==> config.mk <==
export PLATFORM = asap7
export DESIGN_NAME = stream_word_serializer_flat
export DESIGN_NICKNAME = d
export VERILOG_FILES = /design/src/rtl/stream_word_serializer_if.sv /design/src/rtl/stream_word_serializer.sv /design/src/flat_wrapper.sv
export SDC_FILE = /design/constraint.sdc
export NUM_CORES = 1
export LEC_CHECK = 0
export ABC_CLOCK_PERIOD_IN_PS = 790
export BUFFER_PORTS_ARGS = -buffer_cell BUFx2_ASAP7_75t_R
export CORE_UTILIZATION = 30
export CORNER = TC
export DETAILED_ROUTE_END_ITERATION = 10
export GPL_TIMING_DRIVEN = 0
export PLACE_DENSITY = 0.56
export SETUP_SLACK_MARGIN = 15.0
export SLEW_MARGIN = 0
export SYNTH_ARGS = -nofsm -noshare
export SYNTH_HDL_FRONTEND = slang
export SYNTH_SLANG_ARGS = --single-unit
export TNS_END_PERCENT = 5
==> constraint.sdc <==
# times in ps, capacitances in fF
create_clock -name i_clk -period 790 [get_ports i_clk]
set_clock_uncertainty 15 [all_clocks]
set_input_delay 118.5 -clock i_clk [delete_from_list [all_inputs] [get_ports i_clk]]
set_output_delay 118.5 -clock i_clk [all_outputs]
set_load 2 [all_outputs]
==> src/rtl/stream_word_serializer_if.sv <==
// Word-in / byte-out handshake bundle for stream_word_serializer.
// The slave view is the serializer; the master view is its upstream/downstream environment.
interface stream_word_serializer_if #(
    parameter int WORD_BYTES = 3
);
    logic [WORD_BYTES*8-1:0] i_word;
    logic                    i_valid;
    logic                    o_ready;
    logic [7:0]              o_data;
    logic                    o_valid;
    logic                    i_ready;

    modport slave (
        input  i_word,
        input  i_valid,
        output o_ready,
        output o_data,
        output o_valid,
        input  i_ready
    );

    modport master (
        output i_word,
        output i_valid,
        input  o_ready,
        input  o_data,
        input  o_valid,
        output i_ready
    );
endinterface

==> src/rtl/stream_word_serializer.sv <==
// Serializes WORD_BYTES-wide words into an 8-bit valid/ready byte stream,
// optionally prefixing every FRAME_WORDS-word frame with SYNC_BYTE and a sequence number.
module stream_word_serializer #(
    parameter int         WORD_BYTES  = 3,
    parameter int         FRAME_WORDS = 256,
    parameter logic [7:0] SYNC_BYTE   = 8'hA5,
    parameter bit         MSB_FIRST   = 1'b0
) (
    input  logic                    i_clk,
    input  logic                    i_rst,
    stream_word_serializer_if.slave stream,
    input  logic                    i_frame_en,
    output logic                    o_frame_start,
    output logic                    o_busy
);

    localparam int WORD_W = WORD_BYTES * 8;
    localparam int BIDX_W = (WORD_BYTES > 1) ? $clog2(WORD_BYTES) : 1;
    localparam int WCNT_W = $clog2(FRAME_WORDS);
    localparam logic [BIDX_W-1:0] LAST_BIDX = BIDX_W'(WORD_BYTES - 1);
    localparam logic [WCNT_W-1:0] LAST_WCNT = WCNT_W'(FRAME_WORDS - 1);

    typedef enum logic [1:0] {
        S_EMPTY    = 2'd0,
        S_HDR_SYNC = 2'd1,
        S_HDR_SEQ  = 2'd2,
        S_DATA     = 2'd3
    } state_t;

    state_t              state_r;
    state_t              state_nxt_s;
    logic [WORD_W-1:0]   word_q_r;
    logic [WORD_W-1:0]   word_q_nxt_s;
    logic [BIDX_W-1:0]   bidx_r;
    logic [BIDX_W-1:0]   bidx_nxt_s;
    logic [WCNT_W-1:0]   wcnt_r;
    logic [WCNT_W-1:0]   wcnt_nxt_s;
    logic [7:0]          seq_r;
    logic [7:0]          seq_nxt_s;
    logic                frame_active_r;
    logic                frame_active_nxt_s;

    logic                last_byte_s;
    logic                chain_s;
    logic                ready_s;
    logic                accept_s;
    logic [WCNT_W-1:0]   wcnt_done_s;
    logic [WCNT_W-1:0]   wcnt_base_s;
    logic                frame_bound_s;
    logic                frame_sel_s;
    logic [BIDX_W-1:0]   sel_s;
    logic [7:0]          data_byte_s;
    logic [7:0]          data_out_s;

    // Handshake terms and the frame-boundary view seen by a word accepted this cycle
    always_comb begin
        last_byte_s = (bidx_r == LAST_BIDX);
        chain_s     = (state_r == S_DATA) && last_byte_s && stream.i_ready;
        ready_s     = !i_rst && ((state_r == S_EMPTY) || chain_s);
        accept_s    = ready_s && stream.i_valid;
        if (!frame_active_r) begin
            wcnt_done_s = '0;
        end else if (wcnt_r == LAST_WCNT) begin
            wcnt_done_s = '0;
        end else begin
            wcnt_done_s = wcnt_r + WCNT_W'(1);
        end
        // A chained accept sees the counter as it will be after the current word completes
        if (state_r == S_DATA) begin
            wcnt_base_s = wcnt_done_s;
        end else begin
            wcnt_base_s = wcnt_r;
        end
        frame_bound_s = (wcnt_base_s == '0);
        frame_sel_s   = frame_bound_s ? i_frame_en : frame_active_r;
    end

    // Next-state and counter updates
    always_comb begin
        state_nxt_s        = state_r;
        word_q_nxt_s       = word_q_r;
        bidx_nxt_s         = bidx_r;
        wcnt_nxt_s         = wcnt_r;
        seq_nxt_s          = seq_r;
        frame_active_nxt_s = frame_active_r;
        case (state_r)
            S_EMPTY: begin
                state_nxt_s = S_EMPTY;
            end
            S_HDR_SYNC: begin
                if (stream.i_ready) begin
                    state_nxt_s = S_HDR_SEQ;
                end else begin
                    state_nxt_s = S_HDR_SYNC;
                end
            end
            S_HDR_SEQ: begin
                if (stream.i_ready) begin
                    seq_nxt_s   = seq_r + 8'd1;
                    bidx_nxt_s  = '0;
                    state_nxt_s = S_DATA;
                end else begin
                    state_nxt_s = S_HDR_SEQ;
                end
            end
            S_DATA: begin
                if (!stream.i_ready) begin
                    state_nxt_s = S_DATA;
                end else if (last_byte_s) begin
                    wcnt_nxt_s  = wcnt_done_s;
                    state_nxt_s = S_EMPTY;
                end else begin
                    bidx_nxt_s  = bidx_r + BIDX_W'(1);
                    state_nxt_s = S_DATA;
                end
            end
            default: begin
                state_nxt_s = S_EMPTY;
            end
        endcase
        if (accept_s) begin
            word_q_nxt_s       = stream.i_word;
            frame_active_nxt_s = frame_sel_s;
            bidx_nxt_s         = '0;
            if (frame_sel_s && frame_bound_s) begin
                state_nxt_s = S_HDR_SYNC;
            end else begin
                state_nxt_s = S_DATA;
            end
        end else begin
            word_q_nxt_s = word_q_nxt_s;
        end
    end

    // State and datapath registers
    always_ff @(posedge i_clk or posedge i_rst) begin
        if (i_rst) begin
            state_r        <= S_EMPTY;
            word_q_r       <= '0;
            bidx_r         <= '0;
            wcnt_r         <= '0;
            seq_r          <= 8'h00;
            frame_active_r <= 1'b0;
        end else begin
            state_r        <= state_nxt_s;
            word_q_r       <= word_q_nxt_s;
            bidx_r         <= bidx_nxt_s;
            wcnt_r         <= wcnt_nxt_s;
            seq_r          <= seq_nxt_s;
            frame_active_r <= frame_active_nxt_s;
        end
    end

    // Byte selection from the held word; only registered state feeds o_data
    always_comb begin
        if (MSB_FIRST) begin
            sel_s = LAST_BIDX - bidx_r;
        end else begin
            sel_s = bidx_r;
        end
        data_byte_s = 8'h00;
        for (int i = 0; i < WORD_BYTES; i++) begin
            data_byte_s = (sel_s == BIDX_W'(i)) ? word_q_r[i*8 +: 8] : data_byte_s;
        end
    end

    // Output byte mux by state
    always_comb begin
        case (state_r)
            S_EMPTY:    data_out_s = 8'h00;
            S_HDR_SYNC: data_out_s = SYNC_BYTE;
            S_HDR_SEQ:  data_out_s = seq_r;
            S_DATA:     data_out_s = data_byte_s;
            default:    data_out_s = 8'h00;
        endcase
    end

    assign stream.o_ready = ready_s;
    assign stream.o_valid = (state_r != S_EMPTY);
    assign stream.o_data  = data_out_s;
    assign o_busy         = (state_r != S_EMPTY);
    assign o_frame_start  = (state_r == S_HDR_SYNC) && stream.i_ready;

endmodule

==> src/flat_wrapper.sv <==
// flat-port wrapper written by rule: the top's interface ports become plain ports
module stream_word_serializer_flat 
#(
    parameter int         WORD_BYTES  = 3,
    parameter int         FRAME_WORDS = 256,
    parameter logic [7:0] SYNC_BYTE   = 8'hA5,
    parameter bit         MSB_FIRST   = 1'b0
)
  (i_clk, i_rst, i_frame_en, o_frame_start, o_busy, stream_i_word, stream_i_valid, stream_o_ready, stream_o_data, stream_o_valid, stream_i_ready);
  stream_word_serializer_if #(.WORD_BYTES(WORD_BYTES)) stream_i ();
  input  logic i_clk;
  input  logic i_rst;
  input  logic i_frame_en;
  output logic o_frame_start;
  output logic o_busy;
  input wire logic [$bits(stream_i.i_word)-1:0] stream_i_word;
  input wire logic [$bits(stream_i.i_valid)-1:0] stream_i_valid;
  output wire logic [$bits(stream_i.o_ready)-1:0] stream_o_ready;
  output wire logic [$bits(stream_i.o_data)-1:0] stream_o_data;
  output wire logic [$bits(stream_i.o_valid)-1:0] stream_o_valid;
  input wire logic [$bits(stream_i.i_ready)-1:0] stream_i_ready;
  assign stream_i.i_word = stream_i_word;
  assign stream_i.i_valid = stream_i_valid;
  assign stream_o_ready = stream_i.o_ready;
  assign stream_o_data = stream_i.o_data;
  assign stream_o_valid = stream_i.o_valid;
  assign stream_i.i_ready = stream_i_ready;
  stream_word_serializer #(.WORD_BYTES(WORD_BYTES), .FRAME_WORDS(FRAME_WORDS), .SYNC_BYTE(SYNC_BYTE), .MSB_FIRST(MSB_FIRST)) u_core (.i_clk(i_clk), .i_rst(i_rst), .stream(stream_i), .i_frame_en(i_frame_en), .o_frame_start(o_frame_start), .o_busy(o_busy));
endmodule
# Word level (Yosys, flattened, before mapping)
# Cells that the tools add are included.
[totals]
wordCells = 54
out_inout_bits = 12
reg_bits = 45
[op_classes]
n_mux = 20
add_sub_neg = 3
n_reduce_logical = 16
eq_ne = 9
[ops]
columns = ["cell", "count"]
rows = [
  ["$mux 8", 6],
  ["$pmux 8 s4", 1],
  ["$mux 2", 9],
  ["$add 8x1->8 const B", 2],
  ["$eq 8x8->1 const B", 1],
  ["$logic_not 8->1", 1],
  ["$pmux 2 s4", 1],
  ["$eq 2x2->1 const B", 3],
  ["$logic_and 1x1->1", 6],
  ["$ne 3x2->1 const B", 2],
  ["$eq 2x1->1 const B", 2],
  ["$logic_not 2->1", 2],
  ["$pmux 2 s2", 1],
  ["$reduce_and 4->1", 1],
  ["$ne 3x3->1 const B", 1],
  ["$reduce_and 3->1", 1],
  ["$reduce_bool 3->1", 1],
  ["$add 2x1->2 const B", 1],
  ["$mux 1", 2],
  ["$reduce_and 2->1", 1],
  ["$reduce_bool 2->1", 1],
  ["$logic_not 1->1", 1],
  ["$logic_or 1x1->1", 1],
]

# Longest topological paths before layout
# Gate-level depths: netlist (run 1).
[depth]
depth_word = 9
depth_mapped = 7
depth_no_buf = 5

# Worst setup path before layout (run 1)
# No wires, ideal clock.
[synth_path]
path_kind = "input to register"
startpoint = "input port i_rst"
endpoint = "register u_core.bidx_r[0]"
arrival_time_ps = 403.2
path_slack_ps = 353.0
path_buffers = 2
stages = 6
setup_time_ps = 18.8
path_cell_list = "INVx1 NAND2x1 AO21x1 BUFx2 BUFx3 OA21x2"
[synth_between]
elab_chain_cells = 5
word_cells_on_any_way = 9
classes_between = "eq/ne: 3; mux: 1; reduce/logical: 5"
[synth_lines]
columns = ["item", "line_no", "text"]
rows = [
  ["from (decl)", "flat_wrapper.sv:12", "input logic i_rst;"],
  ["$logic_not 1->1 (*)", "stream_word_serializer.sv:59", "ready_s = !i_rst && ((state_r == S_EMPTY) || chain_s);"],
  ["$logic_and 1x1->1 (*)", "stream_word_serializer.sv:59", ""],
  ["$logic_and 1x1->1 (*)", "stream_word_serializer.sv:60", "accept_s = ready_s && stream.i_valid;"],
  ["$ne 3x3->1 (no source line), or another cell as far along", "n/a", ""],
  ["$reduce_and 4->1 (no source line)", "n/a", ""],
  ["to (signal assigned)", "stream_word_serializer.sv:147", "bidx_r <= bidx_nxt_s;"],
  ["to (decl)", "stream_word_serializer.sv:34", "logic [BIDX_W-1:0] bidx_r;"],
]
# Every way passes the cells marked *; elsewhere a longest branch is shown, timed or not.
# A chain may end at the register's enable or synchronous reset.

# Worst setup path in the final report (run 1)
[layout_path]
startpoint = "register u_core.bidx_r[0]"
endpoint = "output port stream_o_data[3]"
[layout_between]
elab_chain_cells = 5
word_cells_on_any_way = 7
classes_between = "eq/ne: 2; mux: 4; reduce/logical: 1"
[layout_lines]
columns = ["item", "line_no", "text"]
rows = [
  ["$logic_not 2->1", "stream_word_serializer.sv:163", "data_byte_s = (sel_s == BIDX_W'(i)) ? word_q_r[i*8 +: 8] : data_byte_s;"],
  ["$mux 8 (2 in series)", "stream_word_serializer.sv:163", ""],
  ["$mux 8 (*)", "stream_word_serializer.sv:163", ""],
  ["$pmux 8 s4 (*)", "stream_word_serializer.sv:169", "case (state_r)"],
  ["to (decl)", "flat_wrapper.sv:19", "output wire logic [$bits(stream_i.o_data)-1:0] stream_o_data;"],
]
# Marked as above.

==> results.toml, run 1 <==
[run_status]
status = "finished, final reports clean"

[synthesis]
synth_cell_types = 25
synthTopCellsByArea = "DFFASRHQNx1 47%, OA21x2 9.2%, NAND2x1 5.7%, OA211x2 4.5%, INVx1 4.2%"
synth_seq_cells = 45
synth_cells = 259
yosys.area.top_type_share_pct = 46.69
ys_seq_area_share_pct = 46.69
synth_ff_type = "DFFASRHQNx1"
synth_top_area_cell = "DFFASRHQNx1"
ys_top_cells_by_count = "45 x DFFASRHQNx1, 35 x INVx1, 33 x OA21x2"
synth_warnings = 1
async_reset_ff_share_pct = 100.0
yosysMostFrequentCell = "DFFASRHQNx1"
netlist_area_sq_um = 36.54
syn_area_per_cell_sq_um = 0.1411

[detailed_routing]
dr.pass1.iters = 3
wl_um = 734
vias = 2562
drt_iter0_markers = 55
drc = 0
via_per_inst = 5.931
antenna_left = 0
avgRoutedWirePerCell_um = 1.699

[timing]
setup_viol = 0
max_slew_margin_pct = 66.80
fin_setup_tns_ps = 0
tightest_slew_ps = 106.2
hold_viol = 0
grt_setup_unrepaired = "no"
fin_crit_sh_pct = 57.00
slew_viol_final = 0
max_freq_ghz = 2.221
min_period_ps = 450.3

[floorplanning]
dieArea_sq_um = 169.9
die_w_um = 13.04
die_h_um = 13.04
start_util_pct = 30.86
design.core.area_sq_um = 118.4
placementRows = 40
ioPinCount = 41

[worst_setup_path]
endpoint_kind = "output port"
worst_ep_arrival_time_ps = 317
crit_path_top_delay_cell = "DFFASRHQNx1"
critPathLaunch = "u_core.bidx_r[0]"
worst-path-buf-inv = 3
critPathMaxStageDelay_ps = 59
cp-start-kind = "flop"
crit_chain = "BUFx3 > BUFx2 > OA211x2 > OR3x1 > OA211x2 > BUFx2"
critPathTopFamily = "buffers and inverters"
cp.required_ps = 657
path_max_fanout = 10
r2r_start = "u_core.state_r[0]"
worstSetupPathType = "flop to output port"

[clock_network]
cts_buffer_depth = 2
cts.htree.levels = 2
cts_tree = "done"
clock_sinks = 45
clk_transition_reported_paths_ps = 27
cts_resized = 0
ctsHoldBuffers = 0
cts_root_buffer = "BUFx4"
cts_buffers = 5
clock_latency_ps = 59
post-cts-setup-buffers = 0

[placement]
dpl.hpwl_um = 563.6
port_buffers = 40
gp_congestion = 0.5391
dp.cells = 424

[power_and_ir_drop]
ir_worst_vdd_uv = 2053
p_leak_nw = 30.57
p_per_area_nw_per_um2 = 7668

[global_routing]
track_usage_pct = 5.543
grt_overflow = 0
grt_pass1_vias = 2506
grt_max_degree = 26
grt_pass1_wl_um = 1178

[final_layout]
areaGrowthSynthToFinish_pct = 22.67
n_antenna_cell = 0
nFillCells = 621
drive_gt1_share_pct = 38.07
num-nets-final = 380
stdcell_count = 432

[run]
drv_cap = 0

[worst_hold_path]
hold_path_class = "flop to flop"
hp-start = "u_core.wcnt_r[3]"
path summary, 6_finish.rpt:
kind,end,slack (ps),cells past startpoint
max,stream_o_data[3],340,6
min,u_core.wcnt_r[3],50,1
max reg2reg,u_core.seq_r[7],471,5
min reg2reg,u_core.wcnt_r[3],50,1
max in group asynchronous,u_core.word_q_r[3],618,3
min in group asynchronous,u_core.wcnt_r[2],66,2
metrics by stage:
| step | utilization (%) | cell area, sq um | worst slack, ps | power, W | hold WS, ps |
|---|---|---|---|---|---|
| after floorplan | - | 38.46 | 353.0 | 0.0002756 | 45.24 |
| after global placement | 36.92 | 43.71 | 268.6 | 0.0003080 | 49.94 |
| after detailed placement | 37.20 | 44.05 | 374.9 | 0.0003100 | 50.36 |
| after CTS | 37.86 | 44.82 | 338.4 | 0.0003466 | 49.11 |
| after global routing | 37.86 | 44.82 | 329.9 | 0.0003582 | 51.73 |
| final | 37.86 | 44.82 | 339.7 | 0.0003437 | 50.22 |
power by group:
part | internal [W] | switching, W
combinational | 0.0000905 | 0.0000756
sequential | 0.000112 | 0.0000279
clock | 0.0000135 | 0.0000239
state kept, by name (all words and copies together), names as in the netlist:
signal / cells
u_core.seq_r: 8
u_core.wcnt_r: 8
u_core.frame_active_r: 1
u_core.bidx_r: 2
u_core.state_r: 2
u_core.word_q_r: 24
layer usage:
metal  track usage, %  up-vias  wire [um]
M2              12.68     1419        306
M3              10.92      104        348
M5              1.524        0         24
M6                  0        0          0
M4              2.048       24         54
M1                  -     1015          -
M7                  0        -          0
placed cells by master (no fill, tap or decap):
cell type    synthesis  final
INVx4                0      1
OR4x1                5      5
DFFASRHQNx1         45     45
NAND2x1             24     24
NOR3x1               1      1
AND2x2               4      4
BUFx2                9     49
OAI21x1             13     13
INVx5                0      1
BUFx6f               1      1
AOI221x1             1      1
OR5x1                4      4
NOR2x1               3      3
AOI21x1              4      4
AND4x1               5      5
TIEHIx1              1     45
BUFx4                0      5
XOR2x2               2      2
INVx2                0      1
OA21x2              33     33
OR3x1                8      8
AO22x1               3      3
BUFx3                5      5
XNOR2x2              4      4
OR2x2               12     12
OA211x2             14     14
INVx3                0      1
AO21x1              14     14
INVx1               35     34
AND3x1               9      9
BUFx16f              0      1
cells by family after synthesis:
group | synth area share (%)
other | 0.1197
buffers and inverters | 7.582
AO/OA/AOI/OAI | 24.10
flip-flops | 46.69
AND/OR/NAND/NOR | 18.87
XOR/XNOR | 2.634
cell type report:
cell class,instances,area [sq um],share of cell area (%)
clock inverters,3,0.2624,0.5856
multi-input cells,163,16.66,37.18
flip-flops and latches,45,17.06,38.06
plain buffers,15,1.239,2.765
clock buffers,5,0.5103,1.139
tie cells,45,1.968,4.392
repair buffers,41,3.237,7.222
inverters,35,1.545,3.448
well taps,80,2.333,5.205
Power figures use the tool's default switching activity.
==> inputs of run 2 (changes only) <==
--- a/config.mk
+++ b/config.mk
@@ -5,13 +5,13 @@
 export SDC_FILE = /design/constraint.sdc
 export NUM_CORES = 1
 export LEC_CHECK = 0
-export ABC_CLOCK_PERIOD_IN_PS = 790
+export ABC_CLOCK_PERIOD_IN_PS = 410
 export BUFFER_PORTS_ARGS = -buffer_cell BUFx2_ASAP7_75t_R
 export CORE_UTILIZATION = 30
 export CORNER = TC
 export DETAILED_ROUTE_END_ITERATION = 10
 export GPL_TIMING_DRIVEN = 0
-export PLACE_DENSITY = 0.56
+export PLACE_DENSITY = 0.58
 export SETUP_SLACK_MARGIN = 15.0
 export SLEW_MARGIN = 0
 export SYNTH_ARGS = -nofsm -noshare
==> constraint.sdc (replaced) <==
# times in ps, capacitances in fF
create_clock -name i_clk -period 410 [get_ports i_clk]
set_clock_uncertainty 15 [all_clocks]
set_input_delay 61.5 -clock i_clk [delete_from_list [all_inputs] [get_ports i_clk]]
set_output_delay 61.5 -clock i_clk [all_outputs]
set_load 2 [all_outputs]
==> results.toml, run 2 (synthesis results as in run 1) <==
[run_status]
status = "finished, final reports clean"

[final_layout]
nFillCells = 610
regArea_sq_um = 17.06
n_antenna_cell = 0
final_common_cell = "BUFx2"
final_cell_mix = "48 x BUFx2, 45 x DFFASRHQNx1, 45 x TIEHIx1, 34 x INVx1, 33 x OA21x2"
num-nets-final = 380
top_register = "u_core.word_q_r"
multi_input_area_sq_um = 16.66
drive_gt1_share_pct = 38.07
largest_reg_flops = 24
areaGrowthSynthToFinish_pct = 23.03
reg_top3 = "u_core.word_q_r x24, u_core.seq_r x8, u_core.wcnt_r x8"
final_area_sq_um = 44.95

[worst_setup_path]
critPathMaxStageDelay_ps = 59
worst_ep_arrival_time_ps = 305
crit_path_top_delay_cell = "DFFASRHQNx1"
worstSetupPathType = "flop to output port"
path_max_fanout = 10
r2r_start = "u_core.state_r[1]"
crit_chain = "BUFx3 > BUFx4f > OA211x2 > OR3x1 > OA211x2 > BUFx2"
critPathLaunch = "u_core.bidx_r[0]"
critPathCapture = "stream_o_data[4]"
worst-path-buf-inv = 3
endpoint_kind = "output port"
timing.reg2reg.setup_slack_ps = 90
crit_cells = 6
critical_path.reg2reg.endpoint = "u_core.seq_r[7]"
cp.required_ps = 334
cp-start-kind = "flop"
ff2ff_path_depth = 5
critPathTopFamily = "buffers and inverters"
cpMostUsedCell = "OA211x2"

[placement]
gp_congestion = 0.5313
port_buffers = 40
postPlaceCellArea_sq_um = 44.05
dpl.hpwl_um = 573.2

[power_and_ir_drop]
ir_worst_vdd_uv = 4721
p_leak_nw = 30.80
total_power_w = 0.0006701
p_per_area_nw_per_um2 = 14910

[floorplanning]
ioPinCount = 41
start_util_pct = 30.86
dieArea_sq_um = 169.9
placementRows = 40
design.core.area_sq_um = 118.4
die_w_um = 13.04
die_h_um = 13.04

[detailed_routing]
wl_um = 755
drt_iter0_markers = 76
avgRoutedWirePerCell_um = 1.748
vias = 2635
antenna_left = 0
drc = 0
via_per_inst = 6.100
dr.pass1.iters = 4

[global_routing]
grt_max_degree = 27
grt_overflow = 0
grt_pass1_vias = 2474
track_usage_pct = 5.737
grtUsagem2_pct = 12.91
grt_pass1_wl_um = 1224
m4_usage_pct = 1.833
grt_busiest_layer = "M2"
gr-usage-m3_pct = 11.49

[clock_network]
cts_buffer_depth = 2
cts_buffers = 5
cts_tree = "done"
clock_latency_ps = 58
ctsHoldBuffers = 0
post-cts-setup-buffers = 0
cts_root_buffer = "BUFx4"
cts.htree.levels = 2
clock_sinks = 45
cts_resized = 0
clk_transition_reported_paths_ps = 27

[timing]
fin_crit_sh_pct = 93.05
slew_viol_final = 0
min_period_ps = 381.5
fin_setup_tns_ps = 0
hold_viol = 0
max_freq_ghz = 2.621
hold_ws_ps = 6.149
grt_setup_unrepaired = "no"
setup_viol = 0
tightest_slew_ps = 104.0
max_slew_margin_pct = 67.49

[worst_hold_path]
hold_path_class = "input pin to flop"

[run]
drv_cap = 0
==> run 2: how the worst min path moves through the flow <==
stage,start,slack [ps],end,cells past startpoint
4_1_cts,stream_i_word[0],5,u_core.word_q_r[0],2
2_1_floorplan,u_core.wcnt_r[3],45,u_core.wcnt_r[3],1
3_3_place_gp,u_core.wcnt_r[3],50,u_core.wcnt_r[3],1
6_report,stream_i_word[0],6,u_core.word_q_r[0],2
5_1_grt,stream_i_word[7],3,u_core.word_q_r[7],2
3_5_place_dp,u_core.wcnt_r[3],52,u_core.wcnt_r[3],1
==> run 2: cell type report <==
type	count	area share [%]
Inverter	35	3.438
Tap cell	80	5.190
Timing Repair Buffer	41	7.201
Sequential cell	45	37.95
Buffer	15	2.854
Multi-Input combinational cell	163	37.07
Tie cell	45	4.379
Clock inverter	2	0.3244
Clock buffer	6	1.589
==> run 2: stage by stage <==
step	setup WS (ps)	util (%)	std cells
3_5_place_dp	84.06	37.20	424
4_1_cts	15.22	37.93	432
3_3_place_gp	-51.80	36.92	423
5_1_grt	17.69	37.97	432
2_1_floorplan	30.03	-	303
6_report	28.51	37.97	432
==> run 2: metal layers <==
metal / part of all wire [%] / wire length [um]
M3: 49 / 372
M7: 0 / 0
M2: 39 / 295
M6: 0 / 0
M5: 4.4 / 33
M4: 7.2 / 54
==> run 2: worst register-to-register path, stage delays in order (launching register included) <==
cell	delay, ps
DFFASRHQNx1	74
BUFx6f	31
OR5x1	58
OR3x1	47
OR4x1	45
XOR2x2	35
==> run 2: power by group <==
part            total, W  leakage, nW  switching [W]  internal [W]
Clock          0.0000780         1.06      0.0000436     0.0000344
Sequential      0.000270         8.14      0.0000540      0.000216
Combinational   0.000322         21.6       0.000147      0.000175
Total           0.000670         30.8       0.000244      0.000426
==> inputs of run 3 (changes only) <==
--- a/config.mk
+++ b/config.mk
@@ -12,6 +12,7 @@
 export DETAILED_ROUTE_END_ITERATION = 10
 export GPL_TIMING_DRIVEN = 0
 export PLACE_DENSITY = 0.58
+export RECOVER_POWER = 100
 export SETUP_SLACK_MARGIN = 15.0
 export SLEW_MARGIN = 0
 export SYNTH_ARGS = -nofsm -noshare
==> results.toml, run 3 (synthesis results as in run 1) <==
[clock_network]
cts.htree.levels = 2
ctsHoldBuffers = 0
cts_tree = "done"
post-cts-setup-buffers = 0
cts_resized = 0
cts_buffer_depth = 2
cts_root_buffer = "BUFx4"
clock_sinks = 45
clk_transition_reported_paths_ps = 27
cts_buffers = 5
clock_latency_ps = 58

[timing]
finalWorstSetupSlack_ps = 21.29
max_freq_ghz = 2.573
fin_setup_tns_ps = 0
hold_viol = 0
tightest_slew_ps = 184.2
slew_viol_final = 0
grt_setup_unrepaired = "no"
setup_viol = 0
max_slew_margin_pct = 42.42
min_period_ps = 388.7
fin_crit_sh_pct = 94.81

[final_layout]
n_antenna_cell = 0
largest_reg_flops = 24
num-nets-final = 380
nFillCells = 618
multi_input_area_sq_um = 16.66
top_register = "u_core.word_q_r"
regArea_sq_um = 17.06
reg_top3 = "u_core.word_q_r x24, u_core.seq_r x8, u_core.wcnt_r x8"
areaGrowthSynthToFinish_pct = 21.91
final_cell_mix = "55 x BUFx2, 45 x DFFASRHQNx1, 45 x TIEHIx1, 35 x INVx1, 33 x OA21x2"
final_common_cell = "BUFx2"
drive_gt1_share_pct = 37.78

[detailed_routing]
dr.pass1.iters = 4
wl_um = 756
via_per_inst = 6.039
avgRoutedWirePerCell_um = 1.750
vias = 2609
antenna_left = 0
drc = 0
drt_iter0_markers = 63

[run_status]
status = "finished, final reports clean"

[power_and_ir_drop]
internal_power_w = 0.0004235
ir_worst_vdd_uv = 4717
p_leak_nw = 29.81
power_frac_clock_pct = 11.7
power_frac_seq_pct = 40.5
switchingPower_w = 0.0002436
p_comb_share_pct = 47.8
p_per_area_nw_per_um2 = 14980
switching_share_pct = 36.52

[worst_setup_path]
path_max_fanout = 10
cp-start-kind = "flop"
cp.required_ps = 334
critPathMaxStageDelay_ps = 59
worst_ep_arrival_time_ps = 312
worstSetupPathType = "flop to output port"
endpoint_kind = "output port"
worst-path-buf-inv = 3
crit_chain = "BUFx2 > BUFx4f > OA211x2 > OR3x1 > OA211x2 > BUFx2"
crit_path_top_delay_cell = "DFFASRHQNx1"
critPathTopFamily = "buffers and inverters"

[global_routing]
track_usage_pct = 5.737
grt_overflow = 0
grt_pass1_vias = 2474
grt_pass1_wl_um = 1224
grt_max_degree = 27

[floorplanning]
placementRows = 40
die_h_um = 13.04
start_util_pct = 30.86
die_w_um = 13.04
ioPinCount = 41
dieArea_sq_um = 169.9
design.core.area_sq_um = 118.4

[placement]
dpl.hpwl_um = 573.2
port_buffers = 40
gp_congestion = 0.5313
dp_slack_ps = 84.06

[run]
drv_cap = 0

[worst_hold_path]
hold_path_class = "input pin to flop"
-- run 3: changes by cell type in the layout (fill, tap and decap cells not counted) --
cell | previous run | this run
BUFx6f | 1 | 0
BUFx16f | 1 | 0
INVx2 | 1 | 0
BUFx3 | 5 | 0
BUFx2 | 48 | 55
INVx1 | 34 | 35
-- run 3: final timing paths --
check,from,end,slack [ps],cells after the start
worst max-delay path,u_core.bidx_r[0],stream_o_data[4],21,6
worst min-delay path,stream_i_word[0],u_core.word_q_r[0],6,2
worst max register to register,u_core.state_r[1],u_core.seq_r[7],80,5
worst min register to register,u_core.wcnt_r[3],u_core.wcnt_r[3],51,1
max in group asynchronous,i_rst,u_core.word_q_r[4],220,3
min in group asynchronous,i_rst,u_core.wcnt_r[2],30,2
-- run 3: cell type report --
| cell class | count | share of cell area, % |
|---|---|---|
| clock buffer | 6 | 1.604 |
| timing repair buffer | 41 | 6.710 |
| inverter | 35 | 3.437 |
| buffer | 15 | 2.553 |
| sequential | 45 | 38.30 |
| multi-input combinational | 163 | 37.41 |
| tie | 45 | 4.419 |
| tap | 80 | 5.237 |
| clock inverter | 2 | 0.3273 |
-- run 3: per-layer routing --
metal	wire, um	vias to the layer above	GRT usage [%]
M1	-	1015	-
M2	289	1432	12.91
M3	374	132	11.49
M4	59	30	1.833
M5	33	0	1.869
M6	0	0	0
M7	0	-	0
-- run 3: power by group through the flow --
stage	Combinational, W	Sequential, W	Clock, W
6_report	0.000319	0.000270	0.0000780
5_1_grt	0.000337	0.000275	0.0000840
4_1_cts	0.000323	0.000271	0.0000807
3_5_place_dp	0.000322	0.000275	0
3_3_place_gp	0.000319	0.000274	0
2_1_floorplan	0.000264	0.000267	0
-- run 3: per-stage QoR --
step                 power, W  instances  cell area [sq um]  hold slack (ps)  utilization, %
finish              0.0006671        432              44.54            6.165           37.62
global route        0.0006962        432              44.54            2.818           37.62
CTS                 0.0006745        432              44.91            4.560           37.93
global placement    0.0005930        423              43.71            49.85           36.92
detailed placement  0.0005969        424              44.05            51.93           37.20
floorplan           0.0005310        303              38.46            45.24               -
